File: config.mk
export PLATFORM = ihp-sg13g2
export DESIGN_NAME = fetch_unit
export DESIGN_NICKNAME = d
export VERILOG_FILES = /design/src/rtl/fetch_pkg.sv /design/src/rtl/fetch_buffer.sv /design/src/rtl/fetch_unit.sv
export SDC_FILE = /design/constraint.sdc
export NUM_CORES = 1
export LEC_CHECK = 0
export BUFFER_PORTS_ARGS = -buffer_cell sg13g2_buf_2
export CAP_MARGIN = 10
export CORE_UTILIZATION = 54
export CTS_BUF_LIST = sg13g2_buf_2 sg13g2_buf_4 sg13g2_buf_8
export DETAILED_ROUTE_END_ITERATION = 6
export HOLD_SLACK_MARGIN = 0.08
export PLACE_DENSITY = 0.95
export SKIP_CTS_REPAIR_TIMING = 1
export SYNTH_ARGS = -nofsm -noshare
export SYNTH_HDL_FRONTEND = slang
export SYNTH_SLANG_ARGS = --single-unit
File: constraint.sdc
create_clock -name clk -period 2 [get_ports clk]
set_clock_uncertainty 0.15 [all_clocks]
set_input_delay 0.4 -clock clk [delete_from_list [all_inputs] [get_ports clk]]
set_output_delay 0.4 -clock clk [all_outputs]
set_load 0.01 [all_outputs]
File: src/rtl/fetch_pkg.sv
// Shared types and constants for the instruction fetch front end.
package fetch_pkg;

    typedef enum logic [1:0] {
        ST_RESET  = 2'd0,
        ST_RUN    = 2'd1,
        ST_FLUSH  = 2'd2,
        ST_HALTED = 2'd3
    } fetch_state_e;

    localparam logic [15:0] HALT_OPCODE = 16'hFFFF;

    // Occupancy counter must represent 0..depth inclusive.
    function automatic int cnt_w(input int depth);
        return $clog2(depth) + 1;
    endfunction

endpackage

File: src/rtl/fetch_buffer.sv
// Prefetch FIFO: synchronous clear, push, pop, head word, occupancy count.
module fetch_buffer
    import fetch_pkg::*;
#(
    parameter int WIDTH = 16,
    parameter int DEPTH = 2
) (
    input  logic                      clk,
    input  logic                      rst_n,
    input  logic                      clear,
    input  logic                      push,
    input  logic [WIDTH-1:0]          din,
    input  logic                      pop,
    output logic [WIDTH-1:0]          head,
    output logic [cnt_w(DEPTH)-1:0]   count,
    output logic                      full,
    output logic                      empty
);
    localparam int PW = $clog2(DEPTH);
    localparam int CW = cnt_w(DEPTH);

    logic [DEPTH-1:0][WIDTH-1:0] mem;
    logic [PW-1:0]               wr_ptr;
    logic [PW-1:0]               rd_ptr;

    assign head  = mem[rd_ptr];
    assign full  = (count == CW'(DEPTH));
    assign empty = (count == '0);

    // Pointers are log2(DEPTH) wide, so they wrap for free.
    always_ff @(posedge clk or negedge rst_n) begin
        if (!rst_n) begin
            mem    <= '0;
            wr_ptr <= '0;
            rd_ptr <= '0;
            count  <= '0;
        end else if (clear) begin
            wr_ptr <= '0;
            rd_ptr <= '0;
            count  <= '0;
        end else begin
            if (push) begin
                mem[wr_ptr] <= din;
                wr_ptr      <= wr_ptr + 1'b1;
            end
            if (pop)
                rd_ptr <= rd_ptr + 1'b1;
            case ({push, pop})
                2'b10:   count <= count + 1'b1;
                2'b01:   count <= count - 1'b1;
                default: count <= count;
            endcase
        end
    end

endmodule

File: src/rtl/fetch_unit.sv
// Instruction fetch front end: PC-driven issue, prefetch buffer, flush redirect.
// Optional HALT support is compiled in with `define FETCH_HALT_EN.
module fetch_unit
    import fetch_pkg::*;
#(
    parameter int ADDR_WIDTH  = 12,
    parameter int INSTR_WIDTH = 16,
    parameter int BUF_DEPTH   = 2
) (
    input  logic                   clk,
    input  logic                   rstN,
    input  logic [ADDR_WIDTH-1:0]  pcIn,
    output logic                   pcIncEn,
    output logic                   pcWrEn,
    output logic [ADDR_WIDTH-1:0]  pcWrData,
    output logic                   memRdEn,
    output logic [ADDR_WIDTH-1:0]  memAddr,
    input  logic [INSTR_WIDTH-1:0] memData,
    output logic [INSTR_WIDTH-1:0] instrOut,
    output logic                   instrValid,
    input  logic                   instrReady,
    input  logic                   flush,
    input  logic [ADDR_WIDTH-1:0]  flushAddr
);
    localparam int CW = cnt_w(BUF_DEPTH);

    fetch_state_e  state;
    logic          in_flight;
    logic [CW-1:0] count;
    logic          buf_full;
    logic          buf_empty;
    logic          flush_act;
    logic          pop;
    logic          push;
    logic          issue;
    logic          halt_hit;
    logic [CW:0]   occ;
    logic [CW:0]   lim;

    assign flush_act  = flush && (state != ST_RESET);
    assign instrValid = !buf_empty && !flush_act;
    assign pop        = instrValid && instrReady;

    // A returning read is dropped on flush or once halted.
    assign push = in_flight && !flush_act && (state != ST_HALTED) && (!buf_full || pop);

    // count + inFlight - pop < BUF_DEPTH, rearranged to stay unsigned.
    assign occ   = {1'b0, count} + (CW+1)'(in_flight);
    assign lim   = (CW+1)'(BUF_DEPTH) + (CW+1)'(pop);
    assign issue = ((state == ST_RUN) || (state == ST_FLUSH)) && !flush_act && (occ < lim);

    assign memRdEn  = issue;
    assign memAddr  = pcIn;
    assign pcIncEn  = issue;
    assign pcWrEn   = flush_act;
    assign pcWrData = flush_act ? flushAddr : '0;

`ifdef FETCH_HALT_EN
    assign halt_hit = push && (memData == HALT_OPCODE);
`else
    assign halt_hit = 1'b0;
`endif

    always_ff @(posedge clk or negedge rstN) begin
        if (!rstN) begin
            state     <= ST_RESET;
            in_flight <= 1'b0;
        end else begin
            in_flight <= issue;
            if (flush_act) begin
                state <= ST_FLUSH;
            end else begin
                case (state)
                    ST_RESET:  state <= ST_RUN;
                    ST_RUN:    state <= halt_hit ? ST_HALTED : ST_RUN;
                    ST_FLUSH:  state <= halt_hit ? ST_HALTED : ST_RUN;
                    ST_HALTED: state <= ST_HALTED;
                    default:   state <= ST_RESET;
                endcase
            end
        end
    end

    fetch_buffer #(
        .WIDTH (INSTR_WIDTH),
        .DEPTH (BUF_DEPTH)
    ) u_buf (
        .clk   (clk),
        .rst_n (rstN),
        .clear (flush_act),
        .push  (push),
        .din   (memData),
        .pop   (pop),
        .head  (instrOut),
        .count (count),
        .full  (buf_full),
        .empty (buf_empty)
    );

endmodule

==> results_tabular.tex, run 1 <==
\begin{tabular}{lr}
\hline
Metric & Value \\
\hline
\multicolumn{2}{l}{\textbf{Cells and area}} \\
Multi-input logic area & $\sim$1300 um2 \\
Layout filler cell count & about 270 \\
Register cell area after layout & between 1500 and 2000 um2 \\
Commonest cells after routing, fill and taps aside & sg13g2\_buf\_2, sg13g2\_mux2\_1, sg13g2\_dfrbpq\_1, sg13g2\_buf\_1, sg13g2\_and2\_1 \\
Most common library cell in the layout ignoring fill and taps & sg13g2\_buf\_2 \\
Area overhead of the layout relative to synthesis & 18.56\% \\
Final nets & between 200 and 300 \\
Non-filler instance count after layout & 226 \\
Layout cell share with drive strength beyond 1 & 0.3363 \\
Inserted Diodes & 0 \\
\multicolumn{2}{l}{\textbf{Global routing}} \\
Pin count of the biggest net entering global routing & 9 \\
Number of antenna violations at the first check in global routing & 0 \\
Via count of the first global-routing pass & approximately 1500 \\
Wire length of the first global-routing pass & slightly above 10000 um \\
Global route total overflow & 0 \\
Global-route usage over all layers & 0.07137 \\
\multicolumn{2}{l}{\textbf{Setup path}} \\
Data required time of the critical path & about 1.5 ns \\
Launching element type of the critical path & register \\
Buf/Inv on CP & 3 \\
Logic depth of the worst setup path including buffers & 6 \\
Number of cells on the worst reg-to-reg path & 5 \\
Gate family responsible for the most delay along the worst path & buffers and inverters \\
Arrival time at the worst endpoint & between 1 and 1.5 ns \\
Crit-path max cell delay & roughly 0.23 ns \\
Cell type with the highest occurrence count on the critical path & sg13g2\_buf\_1 \\
Critical-path cell with the highest stage delay & sg13g2\_dfrbpq\_1 \\
Critical path, cell by cell & nor2\_1 > nor2b\_1 > buf\_1 > buf\_1 > and2\_1 > buf\_2 \\
CP max FO & 7 \\
Crit Path Category & register to primary output \\
Worst Setup End Kind & primary output \\
\multicolumn{2}{l}{\textbf{Yosys}} \\
Sequential-to-total area share from yosys stat & 0.5536 \\
Number of standard cells after synthesis & between 150 and 200 \\
Net count of the mapped netlist & 200 \\
FF+latch count, synth & 39 \\
Top-area cell type share of the netlist area & 0.5536 \\
Number of synthesis warnings & 1 \\
Area contributors post-synth & sg13g2\_dfrbpq\_1, sg13g2\_mux2\_1, sg13g2\_buf\_1 \\
Cell type contributing the most total cell area after synthesis & sg13g2\_dfrbpq\_1 \\
Main flop type after synthesis & sg13g2\_dfrbpq\_1 \\
Cell variety after synth & 24 \\
Mean area per synthesized cell & 22.12 um2 \\
Synthesized cell area & approximately 3500 um2 \\
\multicolumn{2}{l}{\textbf{Placement}} \\
Setup WS pre-CTS & just under 0.3 ns \\
Number of placed instances with taps included & $\sim$220 \\
Gp weighted congestion & 0.5858 \\
Port Buffers & 63 \\
Detailed Place HPWL & 5400 um \\
\multicolumn{2}{l}{\textbf{STA}} \\
Total Neg Setup Slack & 0 ns \\
Fin Hold WS & 0.1691 ns \\
Peak Freq & $\sim$0.59 GHz \\
Final period demand of the worst path & between 1.5 and 2 ns \\
Final period utilization & 0.8484 \\
Setup slack after layout & $\sim$0.30 ns \\
Setup-violating endpoint count in the final report & 0 \\
Final count of pins violating max slew & 0 \\
Slew of the pin with the lowest slew margin & 0.2516 ns \\
Final number of hold-violating endpoints & 0 \\
Remaining max-slew budget at the tightest pin & 0.8997 \\
RSZ-0062 raised after global routing & no \\
Number of max-fanout violations in the final report & 0 \\
\multicolumn{2}{l}{\textbf{Routing}} \\
Number of detailed-route iterations in the first pass & 4 \\
Average routed wire per standard cell & approximately 29 um \\
Starting DRT DRC Count & between 50 and 60 \\
Count of vias placed by the detailed router & about 1400 \\
DRC violation count after routing & 0 \\
Mean number of vias per cell & $\sim$6 \\
Antenna-violating nets left & 0 \\
Total wirelength of the detailed-routed design & between 6000 and 7000 um \\
\multicolumn{2}{l}{\textbf{Clock tree}} \\
CTS Sinks & 39 \\
Clock input transition at the sequential cells of the worst setup and hold paths & around 0.040 ns \\
H-tree level count & 3 \\
Total clock buffers created by CTS & 9 \\
Insertion delay of the later-clocked pin in the worst-skew pair & 0.22 ns \\
Clock tree root buffer cell & sg13g2\_buf\_4 \\
CTS Buffer Depth & 2 \\
TritonCTS clock tree & done \\
\multicolumn{2}{l}{\textbf{Power}} \\
Switching pwr & just under 0.5 mW \\
Sequential fraction of design power & 0.631 \\
Combinational fraction of design power & 0.235 \\
Cell area power density & 602.6 nW/um2 \\
Power share of the clock group & 0.134 \\
Standby leakage power & about 150 nW \\
Maximum vdd ir drop & 3.113 mV \\
Design internal power & approximately 2.0 mW \\
Switching Share & 0.1964 \\
\multicolumn{2}{l}{\textbf{Min path}} \\
HP Class & register to register \\
Cell depth of the worst hold path & 1 \\
\multicolumn{2}{l}{\textbf{Run status}} \\
Status & finished, final reports clean \\
\multicolumn{2}{l}{\textbf{Die}} \\
Die Span Y & 114.9 um \\
Total Die Area & about 13000 um2 \\
I/O pin total & 88 \\
Width of the die & 114.9 um \\
Starting utilization of the core area & 0.5729 \\
Row count & 20 \\
Tapcells inserted & 0 \\
Core area & between 6000 and 7000 um2 \\
\multicolumn{2}{l}{\textbf{Job}} \\
Reported max-cap violation count & 0 \\
\hline
\end{tabular}
sequential cells by signal, indices dropped and copies added, names as in the netlist:
register	cells
in_flight	1
state	2
u_buf.count	2
u_buf.mem	32
u_buf.rd_ptr	1
u_buf.wr_ptr	1
area by class of cell:
| class | count | share of cell area |
|---|---|---|
| clock buffers | 9 | 0.03193 |
| clock inverters | 1 | 0.001330 |
| inverters | 4 | 0.006208 |
| multi-input cells | 92 | 0.3211 |
| flip-flops and latches | 39 | 0.4670 |
| repair buffers | 81 | 0.1725 |
cell families (layout without fill, tap and decap cells):
logic type             Yosys count  count (layout)  synth area share
AND/OR/NAND/NOR                 32              32           0.08465
XOR/XNOR                         4               4           0.01682
AO/OA/AOI/OAI                    8               8           0.02681
flip-flops                      39              39            0.5536
buffers and inverters           25              95           0.06572
multiplexers                    48              48            0.2524
Yosys cell counts, drive strengths merged, types with 3 or more instances:
cell    count
buf        21
nor2        7
dfrbpq     39
mux2       48
xnor2       3
and2       12
a221oi      3
inv         4
a21oi       4
power groups by stage:
stage / combinational (mW) / clock (mW) / sequential (mW)
global route: 0.634 / 0.369 / 1.58
global placement: 0.569 / 0 / 1.56
finish: 0.579 / 0.331 / 1.56
floorplan: 0.377 / 0 / 1.53
detailed placement: 0.580 / 0 / 1.57
CTS: 0.587 / 0.337 / 1.56
final timing paths:
check / from / endpoint / slack (ns)
worst min register to register: u_buf.mem[19] / u_buf.mem[19] / 0.17
max in group asynchronous: rstN / u_buf.count[1] / 1.00
worst max-delay path: state[1] / pcWrData[6] / 0.30
worst max register to register: u_buf.count[0] / u_buf.mem[0] / 0.55
worst min-delay path: u_buf.mem[19] / u_buf.mem[19] / 0.17
min in group asynchronous: rstN / u_buf.mem[6] / 0.25
layer usage:
metal	wire [um]	vias to the layer above	GRT usage
Metal5	0	-	0
Metal4	106	0	0.001099
Metal3	2947	29	0.1145
Metal2	3528	643	0.1774
Metal1	-	700	-
metrics by stage:
stage | util | power [mW] | area, um2
global placement | 0.6566 | 2.127 | 3955
finish | 0.6792 | 2.466 | 4091
CTS | 0.6792 | 2.482 | 4091
floorplan | - | 1.908 | 3451
detailed placement | 0.6566 | 2.153 | 3955
global route | 0.6792 | 2.583 | 4091
Note: power is estimated with default switching activity, not from simulation.
==> run 2: changes to the inputs <==
Settings changed: CORE_UTILIZATION 54 to 45, PLACE_DENSITY 0.95 to 0.85.
Clock period 2 ns to 1.55 ns, I/O delays scaled along.
==> run 2 against run 1 <==
  * Sequential cell count unchanged
  * Via count shrank 8.8%
  * First-iteration DRC count rose by 16%
  * Utilization fell by 11 points
  * Sequential power up 29%
  * Non-clock buffer count is 1 higher
  * Critical path depth fell by 3
  * Critical path type unchanged
  * Largest cell class unchanged
==> results_tabular.tex, run 2 (synthesis gave the netlist of run 1 again) <==
\begin{tabular}{lr}
\hline
Metric & Value \\
\hline
\multicolumn{2}{l}{\textbf{Die}} \\
Tapcells inserted & 0 (unchanged) \\
Die Span Y & 122.6 um (was 114.9 um) \\
Starting utilization of the core area & 0.4776 (was 0.5729) \\
Row count & 22 (was 20) \\
Total Die Area & 15020 um2 (was 13210 um2) \\
I/O pin total & 88 (unchanged) \\
Core area & 7225 um2 (was 6024 um2) \\
Width of the die & 122.6 um (was 114.9 um) \\
\multicolumn{2}{l}{\textbf{Power}} \\
Design Power & 3.160 mW (was 2.466 mW) \\
Switching Share & 0.1896 (was 0.1964) \\
Sequential fraction of design power & 0.635 (was 0.631) \\
Design internal power & 2.561 mW (was 1.981 mW) \\
Switching pwr & 0.5991 mW (was 0.4843 mW) \\
Cell area power density & 767.7 nW/um2 (was 602.6 nW/um2) \\
Combinational fraction of design power & 0.232 (was 0.235) \\
Maximum vdd ir drop & 2.586 mV (was 3.113 mV) \\
Standby leakage power & 222.7 nW (was 152.3 nW) \\
Power share of the clock group & 0.133 (was 0.134) \\
\multicolumn{2}{l}{\textbf{Setup path}} \\
Worst Setup End Kind & primary output (unchanged) \\
Crit Path Category & register to primary output (unchanged) \\
Critical-path cell with the highest stage delay & sg13g2\_dfrbpq\_1 (unchanged) \\
Arrival time at the worst endpoint & 0.99 ns (was 1.15 ns) \\
Buf/Inv on CP & 2 (was 3) \\
CP max FO & 7 (unchanged) \\
Data required time of the critical path & 1.09 ns (was 1.45 ns) \\
Launching element type of the critical path & register (unchanged) \\
Crit-path max cell delay & 0.31 ns (was 0.23 ns) \\
Gate family responsible for the most delay along the worst path & flip-flops (was buffers and inverters) \\
Critical path, cell by cell & buf\_2 > mux2\_1 > buf\_2 (was nor2\_1 > nor2b\_1 > buf\_1 > buf\_1 > and2\_1 > buf\_2) \\
Cell type with the highest occurrence count on the critical path & sg13g2\_buf\_2 (was sg13g2\_buf\_1) \\
\multicolumn{2}{l}{\textbf{Clock tree}} \\
CTS Buffer Depth & 2 (unchanged) \\
TritonCTS clock tree & done (unchanged) \\
Insertion delay of the later-clocked pin in the worst-skew pair & 0.22 ns (about the same) \\
Clock tree root buffer cell & sg13g2\_buf\_4 (unchanged) \\
CTS Sinks & 39 (unchanged) \\
Total clock buffers created by CTS & 9 (unchanged) \\
H-tree level count & 3 (unchanged) \\
Clock input transition at the sequential cells of the worst setup and hold paths & 0.04 ns (about the same) \\
\multicolumn{2}{l}{\textbf{STA}} \\
Setup-violating endpoint count in the final report & 0 (unchanged) \\
Peak Freq & approximately 0.69 GHz \\
Final count of pins violating max slew & 0 (unchanged) \\
Remaining max-slew budget at the tightest pin & 0.9031 (was 0.8997) \\
Final period demand of the worst path & 1.451 ns \\
Final period utilization & 0.9359 \\
Slew of the pin with the lowest slew margin & 0.2430 ns (was 0.2516 ns) \\
Setup slack after layout & 0.09939 ns (was 0.3032 ns) \\
Final number of hold-violating endpoints & 0 (unchanged) \\
Fin Hold WS & 0.1338 ns (was 0.1691 ns) \\
Number of max-fanout violations in the final report & 0 (unchanged) \\
\multicolumn{2}{l}{\textbf{Job}} \\
Reported max-cap violation count & 0 (unchanged) \\
\multicolumn{2}{l}{\textbf{Placement}} \\
Detailed Place HPWL & 4933 um (was 5400 um) \\
Port Buffers & 63 (unchanged) \\
Gp weighted congestion & 0.6279 (was 0.5858) \\
Setup WS pre-CTS & 0.03137 ns (was 0.2948 ns) \\
Number of placed instances with taps included & 216 (unchanged) \\
\multicolumn{2}{l}{\textbf{Min path}} \\
HP Class & primary input to register (was register to register) \\
\multicolumn{2}{l}{\textbf{Global routing}} \\
Wire length of the first global-routing pass & 9151 um (was 10070 um) \\
Metal4 demand-to-capacity share in global routing & 0.001843 (was 0.001099) \\
Global-route usage over all layers & 0.05449 (was 0.07137) \\
Pin count of the biggest net entering global routing & 9 (unchanged) \\
Global route total overflow & 0 (unchanged) \\
Metal2 usage & 0.1241 (was 0.1774) \\
Number of antenna violations at the first check in global routing & 0 (unchanged) \\
Via count of the first global-routing pass & 1413 (was 1465) \\
Metal3 layer usage reported by global route & 0.09547 (was 0.1145) \\
Layer with the highest usage after global routing & Metal2 (unchanged) \\
\multicolumn{2}{l}{\textbf{Cells and area}} \\
Commonest cells after routing, fill and taps aside & sg13g2\_buf\_2, sg13g2\_mux2\_1, sg13g2\_dfrbpq\_1, sg13g2\_and2\_1, sg13g2\_buf\_1 (was sg13g2\_buf\_2, sg13g2\_mux2\_1, sg13g2\_dfrbpq\_1, sg13g2\_buf\_1, sg13g2\_and2\_1) \\
Largest register by flop count & u\_buf.mem (unchanged) \\
Layout filler cell count & 381 (was 266) \\
Most common library cell in the layout ignoring fill and taps & sg13g2\_buf\_2 (unchanged) \\
Flip-flop count of the largest register after layout & 32 (unchanged) \\
Registers with the most flip-flops & u\_buf.mem: 32 flops, state: 2 flops, u\_buf.count: 2 flops (unchanged) \\
Final nets & 272 (was 271) \\
Area overhead of the layout relative to synthesis & 19.30\% (was 18.56\%) \\
Layout cell share with drive strength beyond 1 & 0.3700 (was 0.3363) \\
Inserted Diodes & 0 (unchanged) \\
Non-filler instance count after layout & 227 (was 226) \\
\multicolumn{2}{l}{\textbf{Routing}} \\
Count of vias placed by the detailed router & 1251 (was 1372) \\
Antenna-violating nets left & 0 (unchanged) \\
DRC violation count after routing & 0 (unchanged) \\
Average routed wire per standard cell & 26.21 um (was 29.13 um) \\
Starting DRT DRC Count & 66 (was 57) \\
Total wirelength of the detailed-routed design & 5949 um (was 6583 um) \\
Number of detailed-route iterations in the first pass & 4 (unchanged) \\
Mean number of vias per cell & 5.511 (was 6.071) \\
\multicolumn{2}{l}{\textbf{Run status}} \\
Status & finished, final reports clean (unchanged) \\
\hline
\end{tabular}
==> run 2: cell count changes in the layout (fill, tap and decap cells not counted) <==
cell,before,now
sg13g2_a21oi_1,4,3
sg13g2_a21oi_2,0,1
sg13g2_buf_1,16,12
sg13g2_buf_2,65,70
sg13g2_dfrbpq_1,39,37
sg13g2_dfrbpq_2,0,2
==> run 2: path summary, 6_finish.rpt <==
path	slack, ns	from	end	cells past startpoint
worst min-delay path	0.13	flush	in_flight	3
worst max register to register	0.18	u_buf.count[0]	u_buf.mem[14]	5
worst min register to register	0.17	u_buf.mem[27]	u_buf.mem[27]	1
worst max-delay path	0.1	u_buf.rd_ptr	instrOut[9]	3
min in group asynchronous	0.16	rstN	u_buf.mem[3]	1
max in group asynchronous	0.73	rstN	u_buf.count[1]	3
==> run 2: through the flow <==
step	setup TNS, ns	utilization	instance area, um2
after floorplan	0	-	3451
after global placement	0	0.5482	3961
after CTS	-0.06671	0.5671	4097
after detailed placement	0	0.5482	3961
after global routing	-0.007971	0.5698	4117
final	0	0.5698	4117
==> run 2: final cells by class <==
cell class | count | area [um2] | area share
Timing Repair Buffer | 82 | 722.1 | 0.1754
Multi-Input combinational cell | 92 | 1319 | 0.3204
Clock buffer | 9 | 130.6 | 0.03173
Inverter | 4 | 25.40 | 0.006170
Clock inverter | 1 | 5.443 | 0.001322
Sequential cell | 39 | 1914 | 0.4650
==> run 2: tightest hold or removal path: cells and delay by family <==
kind	cells	cell delay, ns
AOI/OAI and AO/OA	1	0.04
buffers and inverters	1	0.05
and+or+nand+nor	1	0.07
==> run 2: per-layer routing <==
layer   wire length [um]  vias up
Metal3              3019       10
Metal1                 -      700
Metal5                 0        -
Metal4                25        0
Metal2              2904      541
==> run 2: power by group through the flow <==
stage / clock, mW / sequential, mW / combinational (mW)
floorplan: 0 / 1.98 / 0.486
global placement: 0 / 2.02 / 0.732
detailed placement: 0 / 2.03 / 0.744
CTS: 0.425 / 2.01 / 0.750
global route: 0.464 / 2.04 / 0.804
finish: 0.420 / 2.01 / 0.735
==> run 3: changes to the inputs <==
Settings changed: CORE_UTILIZATION 45 to 50, PLACE_DENSITY 0.85 to 0.89.
Clock period 1.55 ns to 1.5 ns, I/O delays scaled along.
==> run 3 against run 2 <==
  * Clock power up 4.8%
  * Hold slack barely moved
  * Count of clock-buffer cells in the layout did not move
  * Via count rose by 6.2%
  * Final cell count is 2.2% higher
  * Critical path type unchanged
==> results_tabular.tex, run 3 (synthesis gave the netlist of run 1 again) <==
\begin{tabular}{lr}
\hline
Metric & Value \\
\hline
\multicolumn{2}{l}{\textbf{Routing}} \\
Number of detailed-route iterations in the first pass & 4 (unchanged) \\
Count of vias placed by the detailed router & 1329 (was 1251) \\
Antenna-violating nets left & 0 (unchanged) \\
Total wirelength of the detailed-routed design & 6729 um (was 5949 um) \\
DR WL Metal4 & 67 um (was 25 um) \\
DRC violation count after routing & 0 (unchanged) \\
Routed length on Metal2 & 3492 um (was 2904 um) \\
Metal3 wirelength from detailed routing & 3169 um (was 3019 um) \\
Average routed wire per standard cell & 29.00 um (was 26.21 um) \\
Starting DRT DRC Count & 56 (was 66) \\
Mean number of vias per cell & 5.728 (was 5.511) \\
\multicolumn{2}{l}{\textbf{Cells and area}} \\
Non-filler instance count after layout & 232 (was 227) \\
Flip-flop count of the largest register after layout & 32 (unchanged) \\
Most common library cell in the layout ignoring fill and taps & sg13g2\_buf\_2 (unchanged) \\
Final nets & 277 (was 272) \\
Registers with the most flip-flops & u\_buf.mem: 32 flops, state: 2 flops, u\_buf.count: 2 flops (unchanged) \\
Fraction of the core area covered by cells at the end of the flow & 0.6346 (was 0.5698) \\
Layout cell share with drive strength beyond 1 & 0.3621 (was 0.3700) \\
Commonest cells after routing, fill and taps aside & sg13g2\_buf\_2, sg13g2\_mux2\_1, sg13g2\_dfrbpq\_1, sg13g2\_buf\_1, sg13g2\_and2\_1 (was sg13g2\_buf\_2, sg13g2\_mux2\_1, sg13g2\_dfrbpq\_1, sg13g2\_and2\_1, sg13g2\_buf\_1) \\
Post-Layout Inst Area & 4159 um2 (was 4117 um2) \\
Inserted Diodes & 0 (unchanged) \\
Largest register by flop count & u\_buf.mem (unchanged) \\
Area overhead of the layout relative to synthesis & 20.50\% (was 19.30\%) \\
\multicolumn{2}{l}{\textbf{STA}} \\
Remaining max-slew budget at the tightest pin & 0.8945 (was 0.9031) \\
Peak Freq & approximately 0.70 GHz \\
Slew of the pin with the lowest slew margin & 0.2646 ns (was 0.2430 ns) \\
Setup slack after layout & 0.07780 ns (was 0.09939 ns) \\
Final number of hold-violating endpoints & 0 (unchanged) \\
Setup-violating endpoint count in the final report & 0 (unchanged) \\
Number of max-fanout violations in the final report & 0 (unchanged) \\
Final period demand of the worst path & 1.422 ns \\
Final count of pins violating max slew & 0 (unchanged) \\
Final period utilization & 0.9481 \\
\multicolumn{2}{l}{\textbf{Clock tree}} \\
CTS Sinks & 39 (unchanged) \\
Total clock buffers created by CTS & 9 (unchanged) \\
Clock input transition at the sequential cells of the worst setup and hold paths & 0.04 ns (about the same) \\
TritonCTS clock tree & done (unchanged) \\
CTS Buffer Depth & 2 (unchanged) \\
Clock tree root buffer cell & sg13g2\_buf\_4 (unchanged) \\
Insertion delay of the later-clocked pin in the worst-skew pair & 0.21 ns (was 0.22 ns) \\
H-tree level count & 3 (unchanged) \\
\multicolumn{2}{l}{\textbf{Min path}} \\
Cell depth of the worst hold path & 2 (was 3) \\
HP Class & primary input to register (unchanged) \\
Worst Min Path Start & memData[0] (was flush) \\
Hold-critical path endpoint & u\_buf.mem[0] (was in\_flight) \\
\multicolumn{2}{l}{\textbf{Die}} \\
I/O pin total & 88 (unchanged) \\
Row count & 21 (was 22) \\
Starting utilization of the core area & 0.5266 (was 0.4776) \\
Total Die Area & 13940 um2 (was 15020 um2) \\
Tapcells inserted & 0 (unchanged) \\
Width of the die & 118.1 um (was 122.6 um) \\
Die Span Y & 118.1 um (was 122.6 um) \\
Core area & 6554 um2 (was 7225 um2) \\
\multicolumn{2}{l}{\textbf{Power}} \\
Maximum vdd ir drop & 4.112 mV (was 2.586 mV) \\
Switching Share & 0.1974 (was 0.1896) \\
Standby leakage power & 179.5 nW (was 222.7 nW) \\
Combinational fraction of design power & 0.236 (was 0.232) \\
Design internal power & 2.651 mW (was 2.561 mW) \\
Switching pwr & 0.6519 mW (was 0.5991 mW) \\
Cell area power density & 794.2 nW/um2 (was 767.7 nW/um2) \\
Sequential fraction of design power & 0.630 (was 0.635) \\
Power share of the clock group & 0.133 (about the same) \\
\multicolumn{2}{l}{\textbf{Run status}} \\
Status & finished, final reports clean (unchanged) \\
\multicolumn{2}{l}{\textbf{Global routing}} \\
Wire length of the first global-routing pass & 9979 um (was 9151 um) \\
Pin count of the biggest net entering global routing & 9 (unchanged) \\
Number of antenna violations at the first check in global routing & 0 (unchanged) \\
Global-route usage over all layers & 0.06549 (was 0.05449) \\
Via count of the first global-routing pass & 1456 (was 1413) \\
Global route total overflow & 0 (unchanged) \\
\multicolumn{2}{l}{\textbf{Setup path}} \\
Worst Setup End Kind & primary output (unchanged) \\
Worst-case register-to-register setup slack & 0.10 ns (was 0.18 ns) \\
Arrival time at the worst endpoint & 0.97 ns (was 0.99 ns) \\
CP max FO & 5 (was 7) \\
Crit Path Category & register to primary output (unchanged) \\
Endpoint of the worst register-to-register path & u\_buf.mem[23] (was u\_buf.mem[14]) \\
Data required time of the critical path & 1.05 ns (was 1.09 ns) \\
Launching element type of the critical path & register (unchanged) \\
Worst reg2reg path startpoint & u\_buf.count[0] (unchanged) \\
Number of cells on the worst reg-to-reg path & 5 (unchanged) \\
\multicolumn{2}{l}{\textbf{Job}} \\
Reported max-cap violation count & 0 (unchanged) \\
\multicolumn{2}{l}{\textbf{Placement}} \\
Setup WS pre-CTS & -0.002454 ns (was 0.03137 ns) \\
Detailed Place HPWL & 5373 um (was 4933 um) \\
Port Buffers & 63 (unchanged) \\
Placed Instance Area & 3964 um2 (was 3961 um2) \\
Gp weighted congestion & 0.5931 (was 0.6279) \\
Number of placed instances with taps included & 217 (was 216) \\
\hline
\end{tabular}
-- run 3: cell count changes in the layout (fill, tap and decap cells not counted) --
cell / delta
sg13g2_buf_4: +1
sg13g2_buf_1: +5
sg13g2_buf_2: -1
-- run 3: worst max path at each step --
stage                                to  cells past startpoint       start
after floorplan                 pcIncEn                      7       flush
after global placement    u_buf.mem[21]                      6  instrReady
after detailed placement  u_buf.mem[11]                      6  instrReady
after CTS                       memRdEn                      7    state[1]
after global routing            memRdEn                      7    state[1]
final                           memRdEn                      7    state[1]
-- run 3: worst max-delay path, stage by stage (launching register included) --
cell and delay [ns]:
sg13g2_dfrbpq_2 0.20, sg13g2_nor2_1 0.06, sg13g2_nor2b_1 0.05, sg13g2_inv_2 0.05, sg13g2_nand3_1 0.07, sg13g2_a21o_1 0.14, sg13g2_a21oi_2 0.08, sg13g2_buf_2 0.10
-- run 3: cell type report --
| class | instances | area (um2) |
|---|---|---|
| clock buffers | 9 | 130.6 |
| clock inverters | 1 | 5.443 |
| fillers | 313 | 2395 |
| inverters | 4 | 25.40 |
| multi-input cells | 92 | 1319 |
| flip-flops and latches | 39 | 1914 |
| repair buffers | 87 | 763.9 |
-- run 3: power groups by stage --
stage | Clock [mW] | Combinational, mW | Sequential (mW)
after floorplan | 0 | 0.502 | 2.04
final | 0.440 | 0.781 | 2.08
after detailed placement | 0 | 0.776 | 2.10
after global placement | 0 | 0.751 | 2.09
after global routing | 0.497 | 0.859 | 2.11
after CTS | 0.451 | 0.784 | 2.08
-- run 3: per-layer routing --
| metal | global-route usage | part of all wire |
|---|---|---|
| Metal4 | 0.001025 | 0.010 |
| Metal3 | 0.1108 | 0.47 |
| Metal2 | 0.1555 | 0.52 |
| Metal5 | 0 | 0 |
-- run 3: stage by stage --
stage | hold WS (ns) | setup TNS [ns] | total power, mW
detailed placement | 0.1593 | -0.002454 | 2.874
floorplan | 0.1488 | 0 | 2.543
CTS | 0.1261 | -0.1567 | 3.316
global placement | 0.1580 | 0 | 2.840
finish | 0.1340 | 0 | 3.303
global route | 0.1110 | -0.03706 | 3.464
